[config.mk]
export PLATFORM = asap7
export DESIGN_NAME = guess_game_ctrl
export DESIGN_NICKNAME = d
export VERILOG_FILES = /design/src/rtl/guess_game_ctrl_pkg.sv /design/src/rtl/guess_game_ctrl_button_sync_edge.sv /design/src/rtl/guess_game_ctrl.sv
export SDC_FILE = /design/constraint.sdc
export NUM_CORES = 1
export LEC_CHECK = 0
export BUFFER_PORTS_ARGS = -buffer_cell BUFx2_ASAP7_75t_R
export CAP_MARGIN = 10
export CORE_ASPECT_RATIO = 0.7
export CORE_UTILIZATION = 55
export CORNER = BC
export CTS_BUF_LIST = BUFx2_ASAP7_75t_R BUFx4_ASAP7_75t_R BUFx8_ASAP7_75t_R
export DETAILED_ROUTE_END_ITERATION = 8
export GPL_TIMING_DRIVEN = 0
export PLACE_DENSITY_LB_ADDON = 0.05
export SKIP_CTS_REPAIR_TIMING = 1
export SLEW_MARGIN = 10
export SYNTH_ARGS = -nofsm -noshare
export SYNTH_HDL_FRONTEND = slang
export SYNTH_SLANG_ARGS = --single-unit
[constraint.sdc]
# times in ps, capacitances in fF
create_clock -name Clock -period 205 [get_ports Clock]
set_clock_uncertainty 20 [all_clocks]
set_input_delay 41 -clock Clock [delete_from_list [all_inputs] [get_ports Clock]]
set_output_delay 41 -clock Clock [all_outputs]
set_load 2 [all_outputs]
[src/rtl/guess_game_ctrl_pkg.sv]
// Shared definitions for the number-guessing game: state codes, BCD width,
// display glyph codes and the saturating two-digit BCD increment.
package guess_game_ctrl_pkg;

  typedef enum logic [2:0] {
    ST_IDLE = 3'd0,
    ST_PLAY = 3'd1,
    ST_LO   = 3'd2,
    ST_HI   = 3'd3,
    ST_HIT  = 3'd4,
    ST_LOSE = 3'd5
  } game_state_t;

  localparam int BCD_W = 4;

  localparam logic [BCD_W-1:0] GLYPH_P    = 4'd10;
  localparam logic [BCD_W-1:0] GLYPH_L    = 4'd11;
  localparam logic [BCD_W-1:0] GLYPH_A    = 4'd12;
  localparam logic [BCD_W-1:0] GLYPH_Y    = 4'd13;
  localparam logic [BCD_W-1:0] GLYPH_H    = 4'd14;
  localparam logic [BCD_W-1:0] GLYPH_DASH = 4'd15;

  // Two-digit BCD increment that sticks at 99.
  function automatic logic [2*BCD_W-1:0] bcd_inc_sat(input logic [2*BCD_W-1:0] c);
    if (c == 8'h99)
      return c;
    if (c[BCD_W-1:0] == 4'd9)
      return {c[2*BCD_W-1:BCD_W] + 4'd1, 4'd0};
    return {c[2*BCD_W-1:BCD_W], c[BCD_W-1:0] + 4'd1};
  endfunction

endpackage

[src/rtl/guess_game_ctrl_button_sync_edge.sv]
// Two-flop synchroniser plus registered falling-edge detector for an
// active-low push-button; emits one single-cycle pulse per press.
module button_sync_edge (
  input  logic Clock,
  input  logic Reset,
  input  logic i_btn_n,
  output logic o_pulse
);

  logic       r_sync1;
  logic       r_sync2;
  logic       r_prev;
  logic       r_pulse;
  logic       r_armed;
  logic [1:0] r_fill;

  // Detection stays disarmed until the synchronised button has been seen
  // released, so a button held through reset release cannot fire.
  always_ff @(posedge Clock or negedge Reset) begin
    if (!Reset) begin
      r_sync1 <= 1'b1;
      r_sync2 <= 1'b1;
      r_prev  <= 1'b1;
      r_pulse <= 1'b0;
      r_armed <= 1'b0;
      r_fill  <= 2'b00;
    end else begin
      r_sync1 <= i_btn_n;
      r_sync2 <= r_sync1;
      r_prev  <= r_sync2;
      r_fill  <= {r_fill[0], 1'b1};
      r_armed <= r_armed | (r_fill[1] & r_sync2);
      r_pulse <= r_armed & r_prev & ~r_sync2;
    end
  end

  assign o_pulse = r_pulse;

endmodule

[src/rtl/guess_game_ctrl.sv]
// Game sequencer: button pulses, secret latch, guess compare, BCD count, hold timer.
// Optional guess limit (LOSE state) enabled by defining GUESS_LIMIT_EN.
module guess_game_ctrl
  import guess_game_ctrl_pkg::*;
#(
  parameter int N           = 10,
  parameter int HOLD_CYCLES = 25_000_000,
  parameter int MAX_GUESSES = 10
) (
  input  logic             Clock,
  input  logic             Reset,
  input  logic             Start_button,
  input  logic             Guess_button,
  input  logic [N-1:0]     guess,
  input  logic [N-1:0]     random,
  output logic             lfsr_run,
  output logic [2:0]       state,
  output logic [BCD_W-1:0] count0,
  output logic [BCD_W-1:0] count1
);

  localparam int TW = (HOLD_CYCLES > 1) ? $clog2(HOLD_CYCLES + 1) : 1;
  localparam logic [TW-1:0] HOLD_LD = TW'(HOLD_CYCLES);
`ifdef GUESS_LIMIT_EN
  localparam logic [2*BCD_W-1:0] MAX_BCD = {4'(MAX_GUESSES / 10), 4'(MAX_GUESSES % 10)};
`endif

  logic               w_start_p;
  logic               w_guess_p;
  logic [2*BCD_W-1:0] w_count_inc;
  game_state_t        w_result;

  game_state_t        r_state;
  logic [N-1:0]       r_secret;
  logic [TW-1:0]      r_hold;
  logic [2*BCD_W-1:0] r_count;
  logic               r_lfsr_run;

  button_sync_edge u_start (
    .Clock   (Clock),
    .Reset   (Reset),
    .i_btn_n (Start_button),
    .o_pulse (w_start_p)
  );

  button_sync_edge u_guess (
    .Clock   (Clock),
    .Reset   (Reset),
    .i_btn_n (Guess_button),
    .o_pulse (w_guess_p)
  );

  always_comb begin
    w_count_inc = bcd_inc_sat(r_count);
    w_result    = ST_PLAY;
    if (guess == r_secret)
      w_result = ST_HIT;
`ifdef GUESS_LIMIT_EN
    else if (w_count_inc == MAX_BCD)
      w_result = ST_LOSE;
`endif
    else if (r_secret > guess)
      w_result = ST_LO;
    else
      w_result = ST_HI;
  end

  // Start has priority over everything, including a simultaneous guess.
  always_ff @(posedge Clock or negedge Reset) begin
    if (!Reset) begin
      r_state    <= ST_IDLE;
      r_secret   <= '0;
      r_hold     <= '0;
      r_count    <= '0;
      r_lfsr_run <= 1'b1;
    end else if (w_start_p) begin
      r_secret   <= random;
      r_count    <= '0;
      r_state    <= ST_PLAY;
      r_lfsr_run <= 1'b0;
    end else begin
      case (r_state)
        ST_PLAY, ST_LO, ST_HI: begin
          if (w_guess_p) begin
            r_count    <= w_count_inc;
            r_state    <= w_result;
            r_hold     <= HOLD_LD;
            r_lfsr_run <= (w_result == ST_HIT) || (w_result == ST_LOSE);
          end else if (r_state != ST_PLAY) begin
            if (r_hold == '0)
              r_state <= ST_PLAY;
            else
              r_hold <= r_hold - TW'(1);
          end
        end
        default: ;
      endcase
    end
  end

  assign state    = r_state;
  assign lfsr_run = r_lfsr_run;
  assign count0   = r_count[BCD_W-1:0];
  assign count1   = r_count[2*BCD_W-1:BCD_W];

endmodule

Word level (Yosys, flattened, before mapping)

Cells that the tools add are included.

Bits in registers: 61
Input bits: 24

$add $sub $neg: 3
Order comparisons: 1
Equal/unequal tests: 10
Muxes and demuxes: 23
Bitwise operators: 11
Reduce and logical (&&, ||, !) cells: 13

Operators with widths:

| operator                | number |
|---|---|
| $mux W25                | 3 |
| $mux W8                 | 7 |
| $logic_not A25 Y1       | 1 |
| $sub A25 B1 Y25 const B | 1 |
| $mux W3                 | 6 |
| $eq A10 B10 Y1          | 1 |
| $gt A10 B10 Y1          | 1 |
| $reduce_bool A3 Y1      | 3 |
| $add A4 B1 Y4 const B   | 2 |
| $eq A8 B8 Y1 const B    | 1 |
| $mux W1                 | 7 |
| $and A1 B1 Y1           | 6 |
| $eq A3 B2 Y1 const B    | 2 |
| $eq A3 B3 Y1 const B    | 2 |
| $reduce_and A3 Y1       | 2 |
| $reduce_bool A2 Y1      | 3 |
| $eq A4 B4 Y1 const B    | 1 |
| $reduce_and A4 Y1       | 1 |
| $eq A3 B1 Y1 const B    | 1 |
| $ne A3 B1 Y1 const B    | 1 |
| $not A1 Y1              | 3 |
| $reduce_or A3 Y1        | 1 |
| $ne A2 B1 Y1 const B    | 1 |
| $or A1 B1 Y1            | 2 |
| other kinds (2)         | 2 |

Longest topological paths before layout

Gate-level depths: netlist (run 1).

Depth in word-level cells: 8
Depth in mapped cells: 7
Depth with buffers taken out: 5

Cells and area by module

From an unflattened synthesis (run 1), not the netlist that was laid out.

Cell total of the unflattened synthesis: 316
Area, all modules: 47.633 sq um

Modules (own cells, without submodules):

| module           | times used | cells each | area each (sq um) |
|---|---|---|---|
| guess_game_ctrl  | 1          | 288        | 40.984 |
| button_sync_edge | 2          | 14         | 3.324 |

Worst setup path before layout (run 1)

No wires, ideal clock.

Path type: register to register
From: register r_hold[3]
To: register r_hold[23]
Setup time: 14.8 ps
Data arrival time: 195.6 ps
Required time: 170.2 ps
Slack: -25.4 ps
Stages on the path, launching flop included: 7
Clock period less this slack: 230.4 ps
Cells stage by stage: DFFASRHQNx1 > AND5x2 > AND2x4 > BUFx6f > AND4x2 > AND4x1 > AO221x2

Cells in the longest elaborated chain, start to end: 4
Elaborated cells between the ends (all ways): 7

Ends and longest elaborated chain:

| element                  | RTL line              | text |
|---|---|---|
| start: declaration       | guess_game_ctrl.sv:35 | `logic [TW-1:0] r_hold;` |
| start signal: assignment | guess_game_ctrl.sv:93 | `r_hold <= r_hold - TW'(1);` |
| $sub A25 B1 Y25          | guess_game_ctrl.sv:93 |  |
| $mux W25                 | guess_game_ctrl.sv:90 | `if (r_hold == '0)` |
| $mux W25                 | guess_game_ctrl.sv:89 | `end else if (r_state != ST_PLAY) begin` |
| $mux W25                 | guess_game_ctrl.sv:84 | `if (w_guess_p) begin` |

Parallel ways exist; a longest one is shown, timed or not. The select of a mux whose other input is x is not followed.
A chain may end at the register's enable or synchronous reset.

Final worst setup path (run 1)

From: register r_hold[19]
To: register r_state[0] (netlist: state[0])

Cells in the longest elaborated chain, start to end: 3

Ends and longest elaborated chain:

| element                             | RTL line              | text |
|---|---|---|
| $logic_not A25 Y1                   | guess_game_ctrl.sv:90 |  |
| $reduce_bool A3 Y1 (no source line) | --                    |  |
| $reduce_and A3 Y1 (no source line)  | --                    |  |
| end signal: assignment              | guess_game_ctrl.sv:86 | `r_state <= w_result;` |
| end: declaration                    | guess_game_ctrl.sv:33 | `game_state_t r_state;` |

Every way passes these cells.

==> results of run 1 <==
-- cell families after synthesis --
family	Yosys count
AND/OR/NAND/NOR	130
XOR/XNOR	7
adder cells (fa/ha/maj)	1
flip-flops	59
buffers and inverters	55
other	1
AO/OA/AOI/OAI	81
-- metrics by stage --
step	TNS (ps)	cells	cell area, um^2	hold WS (ps)	setup slack [ps]
global route	-703.1	561	63.45	7.089	-33.35
CTS	-625.2	501	57.78	-27.41	-34.57
floorplan	-173.1	393	51.90	-4.792	-21.66
global placement	-518.9	486	56.15	11.59	-30.92
detailed placement	-545.2	486	56.15	12.29	-32.37
finish	-583.5	561	63.45	9.576	-29.75
-- worst max-delay path by stage --
stage,from,end,slack (ps),depth (start not counted)
3_3_place_gp,r_hold[19],r_hold[19],-31,6
4_1_cts,r_hold[19],state[0],-35,6
5_1_grt,r_hold[19],state[0],-33,7
6_report,r_hold[19],state[0],-30,7
2_1_floorplan,r_hold[0],r_hold[23],-22,6
3_5_place_dp,r_hold[19],r_hold[19],-32,6
-- state kept, by name, indices dropped and copies added (netlist names), 2 cells and up --
name / flops
state: 3
u_guess.r_fill: 2
r_hold: 25
r_secret: 10
r_count: 8
-- metal layers --
metal / vias to the layer above / wire (um) / track usage (%)
M1: 1486 / - / -
M2: 2154 / 404 / 22.91
M3: 300 / 461 / 15.76
M4: 35 / 140 / 3.727
M5: 0 / 32 / 2.870
M6: 0 / 0 / 0
M7: - / 0 / 0
-- power by group through the flow --
stage | sequential [mW] | combinational (mW) | clock, mW
6_report | 0.544 | 0.592 | 0.333
5_1_grt | 0.551 | 0.617 | 0.350
4_1_cts | 0.557 | 0.488 | 0.335
3_5_place_dp | 0.565 | 0.487 | 0
3_3_place_gp | 0.564 | 0.482 | 0
2_1_floorplan | 0.553 | 0.404 | 0
-- area by class of cell --
type / count / area share [%]
multi-input cells: 220 / 38.72
flip-flops and latches: 59 / 35.25
repair buffers: 94 / 11.88
tie cells: 60 / 4.136
inverters: 44 / 3.102
well taps: 58 / 2.665
clock buffers: 13 / 2.390
plain buffers: 11 / 1.677
clock inverters: 2 / 0.1838
-- critical path, stage by stage (launching register included) --
cell	delay (ps)
DFFASRHQNx1_ASAP7_75t_R	55
AND5x1_ASAP7_75t_R	36
AND4x2_ASAP7_75t_R	32
BUFx6f_ASAP7_75t_R	15
NAND3x2_ASAP7_75t_R	11
BUFx6f_ASAP7_75t_R	18
OAI21x1_ASAP7_75t_R	12
OA22x2_ASAP7_75t_R	19
-- synth_stat cells, drive strengths merged, types with 3 or more instances --
master / n
AND3: 20
XOR2: 6
OR4: 12
OAI21: 16
AO21: 18
AND4: 19
NAND2: 25
OA211: 6
AOI211: 6
AO32: 8
OA21: 9
OR5: 4
AO22: 3
AOI21: 7
NOR2: 3
BUF: 11
OR3: 10
AND2: 17
AND5: 10
NOR3: 5
DFFASRHQN: 59
NAND3: 3
INV: 44
-- cell usage in the layout, fill, tap and decap left out, types with 10 or more instances in the layout --
cell                     netlist  final
DFFASRHQNx1_ASAP7_75t_R       59     59
BUFx2_ASAP7_75t_R              7     67
BUFx3_ASAP7_75t_R              3     32
OR4x1_ASAP7_75t_R             12     12
TIEHIx1_ASAP7_75t_R            1     60
OAI21x1_ASAP7_75t_R           16     16
OR3x1_ASAP7_75t_R             10     10
AND3x1_ASAP7_75t_R            19     18
AO21x1_ASAP7_75t_R            18     17
INVx1_ASAP7_75t_R             42     41
AND4x1_ASAP7_75t_R            18     17
AND2x2_ASAP7_75t_R            16     15
NAND2x1_ASAP7_75t_R           25     24
==> reports/metrics.yaml, run 1 <==
final_layout:
  ff_latch_area_um2: 22.37
  nNetsFinal: 523
  drive_gt1_share_pct: 35.59
  area_growth_syn_to_layout_pct: 28.91
  finalCoreUtilization_pct: 72.15
  final.fill_count: 474
  antenna_cells_inserted: 0
  multiInputGateArea_um2: 24.57
floorplanning:
  core.rowCount: 29
  floorplan.die_area_um2: 131.9
  die_height_um: 9.915
  initial_core_utilization_pct: 55.97
  count_of_boundary_i_o_pins: 36
  core_area_um2: 87.95
  die-width_um: 13.31
job:
  max_cap_viol_count: 0
synthesis:
  synth_adder_area_share_pct: 0.2666
  share_of_the_synthesized_area_in_compound_gates_ao_oa_aoi_oai_pct: 19.31
  synth_cells: 334
  synthDominantAreaCellType: "DFFASRHQNx1_ASAP7_75t_R"
  post_synth_and_or_nand_nor_area_fraction_pct: 26.78
  seq_area_frac_synth_pct: 45.44
  postSynthRegisterBits: 59
  synth.top_cell.area_share_pct: 45.44
  combinational_family_with_the_most_area_after_synthesis: "simple AND/OR/NAND/NOR gates"
  mappedNetlistArea_um2: 49.22
  ys_warn_count: 1
  syn_area_per_cell_um2: 0.1474
  synthArstFlopShare_pct: 100.0
  ys_types: 40
  post_synth_xor_area_fraction_pct: 2.281
  leading_register_cell_type_out_of_synthesis: "DFFASRHQNx1_ASAP7_75t_R"
  synth_area_leaders: "DFFASRHQNx1_ASAP7_75t_R, NAND2x1_ASAP7_75t_R, OAI21x1_ASAP7_75t_R"
clocking:
  cts_inserted_buffers: 9
  ctsLongestPathBuffers: 2
  ctsHtreeMaxLevel: 3
  insertion_delay_ps: 46
  clkTransAtPathRegs_ps: 16
  tritoncts: "done"
  tritoncts_num_sinks: 59
  clock_tree.root_cell: "BUFx4_ASAP7_75t_R"
sta:
  timing.final.hold_violations: 0
  worstMarginPinSlew_ps: 202.9
  slew_viol_final: 0
  layout_setup_ws_ps: -29.75
  timing.final.setup_violations: 27
  highest_achievable_clock_rate_mhz: 4260
  rsz_0062_raised_after_global_routing: "yes"
  normalized_max_slew_margin_pct: 36.60
  period_minus_slack_ps: 234.7
  min_period_over_period_pct: 114.5
pwr:
  combinationalPowerShare_pct: 40.3
  total_power_mw: 1.469
  net_switching_component_of_the_power_mw: 0.5397
  power.clock.fraction_pct: 22.7
  power_density_nw_per_um2: 23150
  power_switching_share_pct: 36.73
  power.share.sequential_pct: 37.0
  leakage_nw: 33.26
  vdd_drop_max_v: 0.009080
  internal_power_mw: 0.9295
placed_design:
  place.gp.congestion: 0.5523
  place.port_buffers: 35
  dp_hpwl_um: 706.6
setup_path:
  worst_r2r_path_depth: 7
  critical_path_end_type: "flop"
  critical_path_peak_fanout: 6
  timing_worst_setup_path_type: "reg2reg"
  critical_path_arrival_ps: 246
  startpoint_type: "flop"
  reg2reg_from: "r_hold[19]"
  worst_ep_required_time_ps: 217
  r2r_end: "state[0]"
  internal_reg_to_reg_setup_slack_ps: -30
route:
  dr_total_vias: 3975
  antenna_left: 0
  detail_route.iter0.violations: 124
  dr.pass1.iters: 4
  routed_wire_length_per_instance_um: 1.848
  detail_route.wirelength_mm: 1.037
  drc: 0
  post_drt_via_cell_ratio: 7.086
worst_hold_path:
  min_from: "random[7]"
  hold_depth: 5
  min-delay-path-class: "in2reg"
  hold_crit_endpoint: "r_secret[7]"
status:
  outcome: "complete, but fails checks"
  violations_in_the_final_reports: "negative setup slack"
global_route:
  first_global_vias: 3243
  grt_first_pass_wirelength_mm: 1.535
  global_route.overflow_total: 0
  globalRouteTotalUtil_pct: 9.133
  grt_max_degree: 60
(Power assumes the default switching activity.)
==> run 2: changes to the inputs <==
--- a/config.mk
+++ b/config.mk
@@ -8,9 +8,8 @@
 export BUFFER_PORTS_ARGS = -buffer_cell BUFx2_ASAP7_75t_R
 export CAP_MARGIN = 10
 export CORE_ASPECT_RATIO = 0.7
-export CORE_UTILIZATION = 55
+export CORE_UTILIZATION = 54
 export CORNER = BC
-export CTS_BUF_LIST = BUFx2_ASAP7_75t_R BUFx4_ASAP7_75t_R BUFx8_ASAP7_75t_R
 export DETAILED_ROUTE_END_ITERATION = 8
 export GPL_TIMING_DRIVEN = 0
 export PLACE_DENSITY_LB_ADDON = 0.05
==> run 2 against run 1 <==
Effect of this change: the run still ends with negative setup slack unresolved; utilization decreased by 0.31 points; register-to-register slack better by 2 ps; highest routed layer unchanged; count of clock-buffer cells in the layout did not move; non-clock buffer count grew 4; combinational power is 2% higher; clock power increased by 8.7%; largest cell class unchanged; via count up 2.1%; sequential cell count did not move; routed wire length rose by 2.2%; critical endpoint is now r_hold[12]; die area up 1.5%; power increased by 2.6%; worst setup slack better by 2.0 ps.
==> reports/metrics.yaml, run 2 (synthesized netlist as in run 1, its figures left out) <==
global_route:
  grt_first_pass_wirelength_mm: 1.584
  grt_max_degree: 60
  globalRouteTotalUtil_pct: 9.389
  first_global_vias: 3343
  global_route.overflow_total: 0
final_layout:
  antenna_cells_inserted: 0
  biggestRegsByFlops: "r_hold x25, r_secret x10, r_count x8"
  finalCoreUtilization_pct: 71.84
  final.fill_count: 477
  final_cell_mix: "BUFx2_ASAP7_75t_R, TIEHIx1_ASAP7_75t_R, DFFASRHQNx1_ASAP7_75t_R, INVx1_ASAP7_75t_R, BUFx3_ASAP7_75t_R"
  area_growth_syn_to_layout_pct: 29.59
  most_common_cell_after_layout_fill_and_taps_aside: "BUFx2_ASAP7_75t_R"
  largest_register_ffs: 25
  max_flop_register: "r_hold"
  drive_gt1_share_pct: 36.88
  nNetsFinal: 526
pwr:
  vdd_drop_max_v: 0.005498
  leakage_nw: 33.65
  total_power_mw: 1.507
  power_density_nw_per_um2: 23630
clocking:
  insertion_delay_ps: 47
  tritoncts_num_sinks: 59
  clkTransAtPathRegs_ps: 17
  tritoncts: "done"
  cts_inserted_buffers: 9
  ctsHtreeMaxLevel: 3
  ctsLongestPathBuffers: 2
  clock_tree.root_cell: "BUFx4_ASAP7_75t_R"
route:
  dr_total_vias: 4057
  drc: 0
  detail_route.iter0.violations: 117
  dr.pass1.iters: 3
  post_drt_via_cell_ratio: 7.181
  detail_route.wirelength_mm: 1.060
  antenna_left: 0
  routed_wire_length_per_instance_um: 1.876
setup_path:
  critical_path_arrival_ps: 246
  crit_path_start: "r_hold[19]"
  timing.critical_path.cells: "AND5x1, AND4x2, AND3x4, BUFx2, OR4x1, OA21x2"
  worst_r2r_path_depth: 6
  internal_reg_to_reg_setup_slack_ps: -28
  cp_slowest_cell: "DFFASRHQNx1_ASAP7_75t_R"
  worst_ep_required_time_ps: 218
  critical_path.top_delay_family: "simple AND/OR/NAND/NOR gates"
  reg2reg_from: "r_hold[19]"
  timing_worst_setup_path_type: "reg2reg"
  r2r_end: "r_hold[12]"
  startpoint_type: "flop"
  critical_path.n_buffers_inverters: 1
  critical_path_end_type: "flop"
  critical_path_peak_fanout: 5
  cp_slowest_stage_delay_ps: 53
sta:
  timing.final.hold_violations: 0
  min_period_over_period_pct: 113.5
  layout_setup_ws_ps: -27.70
  slew_viol_final: 0
  timing.final.setup_violations: 26
  rsz_0062_raised_after_global_routing: "yes"
  hold_slack_ps: 0.1169
  period_minus_slack_ps: 232.7
  worstMarginPinSlew_ps: 247.8
  normalized_max_slew_margin_pct: 22.55
  highest_achievable_clock_rate_mhz: 4297
floorplanning:
  count_of_boundary_i_o_pins: 36
  initial_core_utilization_pct: 55.44
  core.rowCount: 29
  die-width_um: 13.41
  core_area_um2: 88.79
  die_height_um: 9.988
  floorplan.die_area_um2: 133.9
placed_design:
  dp_hpwl_um: 710.9
  place.gp.congestion: 0.5497
  place.port_buffers: 35
status:
  violations_in_the_final_reports: "negative setup slack"
  outcome: "complete, but fails checks"
worst_hold_path:
  min-delay-path-class: "in2async"
job:
  max_cap_viol_count: 0
## run 2: cell count changes in the layout (fill, tap and decap cells not counted), moves of 2 or more
cell                before  now
INVx3_ASAP7_75t_R        0    2
BUFx6f_ASAP7_75t_R       6    4
BUFx3_ASAP7_75t_R       32   37
INVx1_ASAP7_75t_R       41   39
## run 2: worst max-delay path by stage
stage / endpoint / depth (start not counted) / slack (ps)
floorplan: r_hold[23] / 6 / -22
global placement: r_hold[19] / 6 / -31
detailed placement: r_hold[19] / 6 / -32
CTS: state[0] / 6 / -35
global route: r_hold[12] / 6 / -28
finish: r_hold[12] / 6 / -28
## run 2: power by group
part           switching [mW]  internal [mW]
Clock                   0.167          0.195
Combinational           0.300          0.301
Sequential             0.0860          0.459
## run 2: worst reg2reg max path: cells and delay by family (launching register included)
family          cells  stage delay [ps]
flops               1               53
simple gates        4              110
buf+inv             1               21
compound gates      1               15
## run 2: final cells by class
cell class,count,area [um^2],share of cell area (%)
clock buffer,13,1.575,2.469
sequential,59,22.37,35.06
buffer,11,1.064,1.669
inverter,44,1.997,3.131
clock inverter,3,0.2333,0.3657
tap,58,1.691,2.651
multi-input combinational,219,24.48,38.38
tie,60,2.624,4.114
timing repair buffer,98,7.757,12.16
## run 2: routing by layer
layer	GRT usage (%)	wire, um
M2	23.13	405
M3	16.79	492
M4	3.137	129
M5	3.265	32
M6	0	0
M7	0	0
## run 2: per-stage QoR
stage	instances	setup WS (ps)	instance area, um^2	setup TNS, ps
after floorplan	393	-21.66	51.90	-173.1
after global placement	486	-31.34	56.15	-515.2
after detailed placement	486	-31.80	56.15	-528.8
after CTS	502	-34.89	57.96	-618.8
after global routing	565	-28.34	63.79	-559.9
final	565	-27.70	63.79	-519.3
==> run 3: changes to the inputs <==
--- a/config.mk
+++ b/config.mk
@@ -7,7 +7,6 @@
 export LEC_CHECK = 0
 export BUFFER_PORTS_ARGS = -buffer_cell BUFx2_ASAP7_75t_R
 export CAP_MARGIN = 10
-export CORE_ASPECT_RATIO = 0.7
 export CORE_UTILIZATION = 54
 export CORNER = BC
 export DETAILED_ROUTE_END_ITERATION = 8
==> run 3 against run 2 <==
Effect of this change: critical path depth rose by 1; routed wire length decreased by 0.47%; utilization rose by 0.11 points; clock power shrank 25%; the flow still finishes with violations (negative setup slack); die area fell by 0.46%; critical path type unchanged; combinational power grew 3.8%; hold slack better by 5.3 ps; sequential power is essentially flat; maximum frequency rose by 0.71%.
==> reports/metrics.yaml, run 3 (synthesized netlist as in run 1, its figures left out) <==
status:
  outcome: "complete, but fails checks"
  violations_in_the_final_reports: "negative setup slack"
pwr:
  leakage_nw: 34.41
  power_density_nw_per_um2: 22260
  vdd_drop_max_v: 0.005316
floorplanning:
  count_of_boundary_i_o_pins: 36
  core.rowCount: 35
  core_area_um2: 89.81
  die_height_um: 11.55
  floorplan.die_area_um2: 133.3
  initial_core_utilization_pct: 54.80
  die-width_um: 11.55
global_route:
  grt_first_pass_wirelength_mm: 1.558
  first_global_vias: 3357
  globalRouteTotalUtil_pct: 8.957
  global_route.overflow_total: 0
  grt_max_degree: 60
final_layout:
  max_flop_register: "r_hold"
  nNetsFinal: 533
  biggestRegsByFlops: "r_hold x25, r_secret x10, r_count x8"
  final_cell_area_um2: 64.62
  antenna_cells_inserted: 0
  multiInputGateArea_um2: 24.70
  drive_gt1_share_pct: 38.33
  largest_register_ffs: 25
  ff_latch_area_um2: 22.37
  final.fill_count: 473
  final_cell_mix: "BUFx2_ASAP7_75t_R, TIEHIx1_ASAP7_75t_R, DFFASRHQNx1_ASAP7_75t_R, BUFx3_ASAP7_75t_R, INVx1_ASAP7_75t_R"
  area_growth_syn_to_layout_pct: 31.28
  most_common_cell_after_layout_fill_and_taps_aside: "BUFx2_ASAP7_75t_R"
clocking:
  clkTransAtPathRegs_ps: 28
  clock_tree.root_cell: "BUFx2_ASAP7_75t_R"
  ctsHtreeMaxLevel: 3
  tritoncts: "done"
  cts_inserted_buffers: 9
  ctsLongestPathBuffers: 2
  insertion_delay_ps: 47
  tritoncts_num_sinks: 59
setup_path:
  critical_path_end_type: "flop"
  crit_path_start: "r_hold[20]"
  internal_reg_to_reg_setup_slack_ps: -26
  critical_path_peak_fanout: 7
  timing.critical_path.cells: "AND5x1, AND4x2, BUFx6f, NAND3x2, BUFx6f, AND3x2, AO32x1"
  r2r_end: "r_hold[10]"
  reg2reg_from: "r_hold[20]"
  critical_path_arrival_ps: 254
  worst_r2r_path_depth: 7
  worst_ep_required_time_ps: 228
  cp_slowest_cell: "DFFASRHQNx1_ASAP7_75t_R"
  path_common_cell: "BUFx6f_ASAP7_75t_R"
  startpoint_type: "flop"
  cp_slowest_stage_delay_ps: 53
  timing_worst_setup_path_type: "reg2reg"
  capture_point_of_the_critical_path: "r_hold[10]"
placed_design:
  dp_worst_slack_ps: -31.58
  placement.cell_area_um2: 56.50
  place.gp.congestion: 0.5555
  place.port_buffers: 35
  dp_hpwl_um: 692.3
sta:
  slew_viol_final: 0
  worstMarginPinSlew_ps: 211.9
  hold_slack_ps: 5.389
  min_period_over_period_pct: 112.7
  highest_achievable_clock_rate_mhz: 4328
  tns_ps: -521.5
  rsz_0062_raised_after_global_routing: "yes"
  timing.final.hold_violations: 0
  normalized_max_slew_margin_pct: 33.78
  layout_setup_ws_ps: -26.05
  period_minus_slack_ps: 231.1
  timing.final.setup_violations: 27
route:
  post_drt_via_cell_ratio: 6.868
  dr.pass1.iters: 4
  antenna_left: 0
  drc: 0
  detail_route.iter0.violations: 86
  detail_route.wirelength_mm: 1.055
  dr_total_vias: 4011
  routed_wire_length_per_instance_um: 1.807
worst_hold_path:
  min-delay-path-class: "in2reg"
job:
  max_cap_viol_count: 0
run 3: changes by cell type in the layout (fill, tap and decap cells not counted), moves of 3 or more:
cell / previous run / this run
BUFx6f_ASAP7_75t_R: 4 / 7
INVx5_ASAP7_75t_R: 0 / 3
BUFx2_ASAP7_75t_R: 68 / 75
BUFx3_ASAP7_75t_R: 37 / 42
BUFx4_ASAP7_75t_R: 9 / 0
run 3: worst min-delay path by stage:
stage               startpoint               to  slack (ps)  depth (start not counted)
6_report          Start_button  u_start.r_sync1           5                          4
5_1_grt           Start_button  u_start.r_sync1           2                          4
4_1_cts           Start_button  u_start.r_sync1         -31                          1
3_5_place_dp   u_start.r_sync1  u_start.r_sync2          11                          1
3_3_place_gp   u_guess.r_sync1  u_guess.r_sync2          11                          1
2_1_floorplan            Reset         lfsr_run          -5                          0
run 3: worst max-delay path, delay by kind of cell, from the launching register on:
kind	cells	cell delay [ps]
buffers and inverters	2	31
DFF	1	53
and+or+nand+nor	4	95
AOI/OAI and AO/OA	1	25
run 3: metal layers:
| metal | vias up | GRT usage (%) | wire length, um |
|---|---|---|---|
| M6 | 0 | 0 | 0 |
| M2 | 2198 | 19.58 | 362 |
| M5 | 0 | 3.325 | 32 |
| M4 | 41 | 2.735 | 102 |
| M3 | 266 | 18.30 | 559 |
| M1 | 1506 | - | - |
| M7 | - | 0 | 0 |
run 3: per-stage QoR:
stage	cells	util (%)	total power, mW
global route	584	71.95	1.484
floorplan	393	-	0.9571
global placement	498	62.91	1.047
CTS	514	64.32	1.314
detailed placement	498	62.91	1.052
finish	584	71.95	1.438
run 3: layout make-up:
cell class                      count  share of cell area (%)
Clock inverter                      7                  0.9477
Sequential cell                    59                   34.61
Tie cell                           60                   4.061
Multi-Input combinational cell    219                   38.22
Tap cell                           70                   3.159
Inverter                           44                   3.091
Clock buffer                        9                   1.015
Buffer                             11                   1.625
Timing Repair Buffer              105                   13.27
run 3: power by group:
group | internal (mW) | switching, mW
Sequential | 0.456 | 0.0882
Combinational | 0.318 | 0.306
Clock | 0.0821 | 0.188
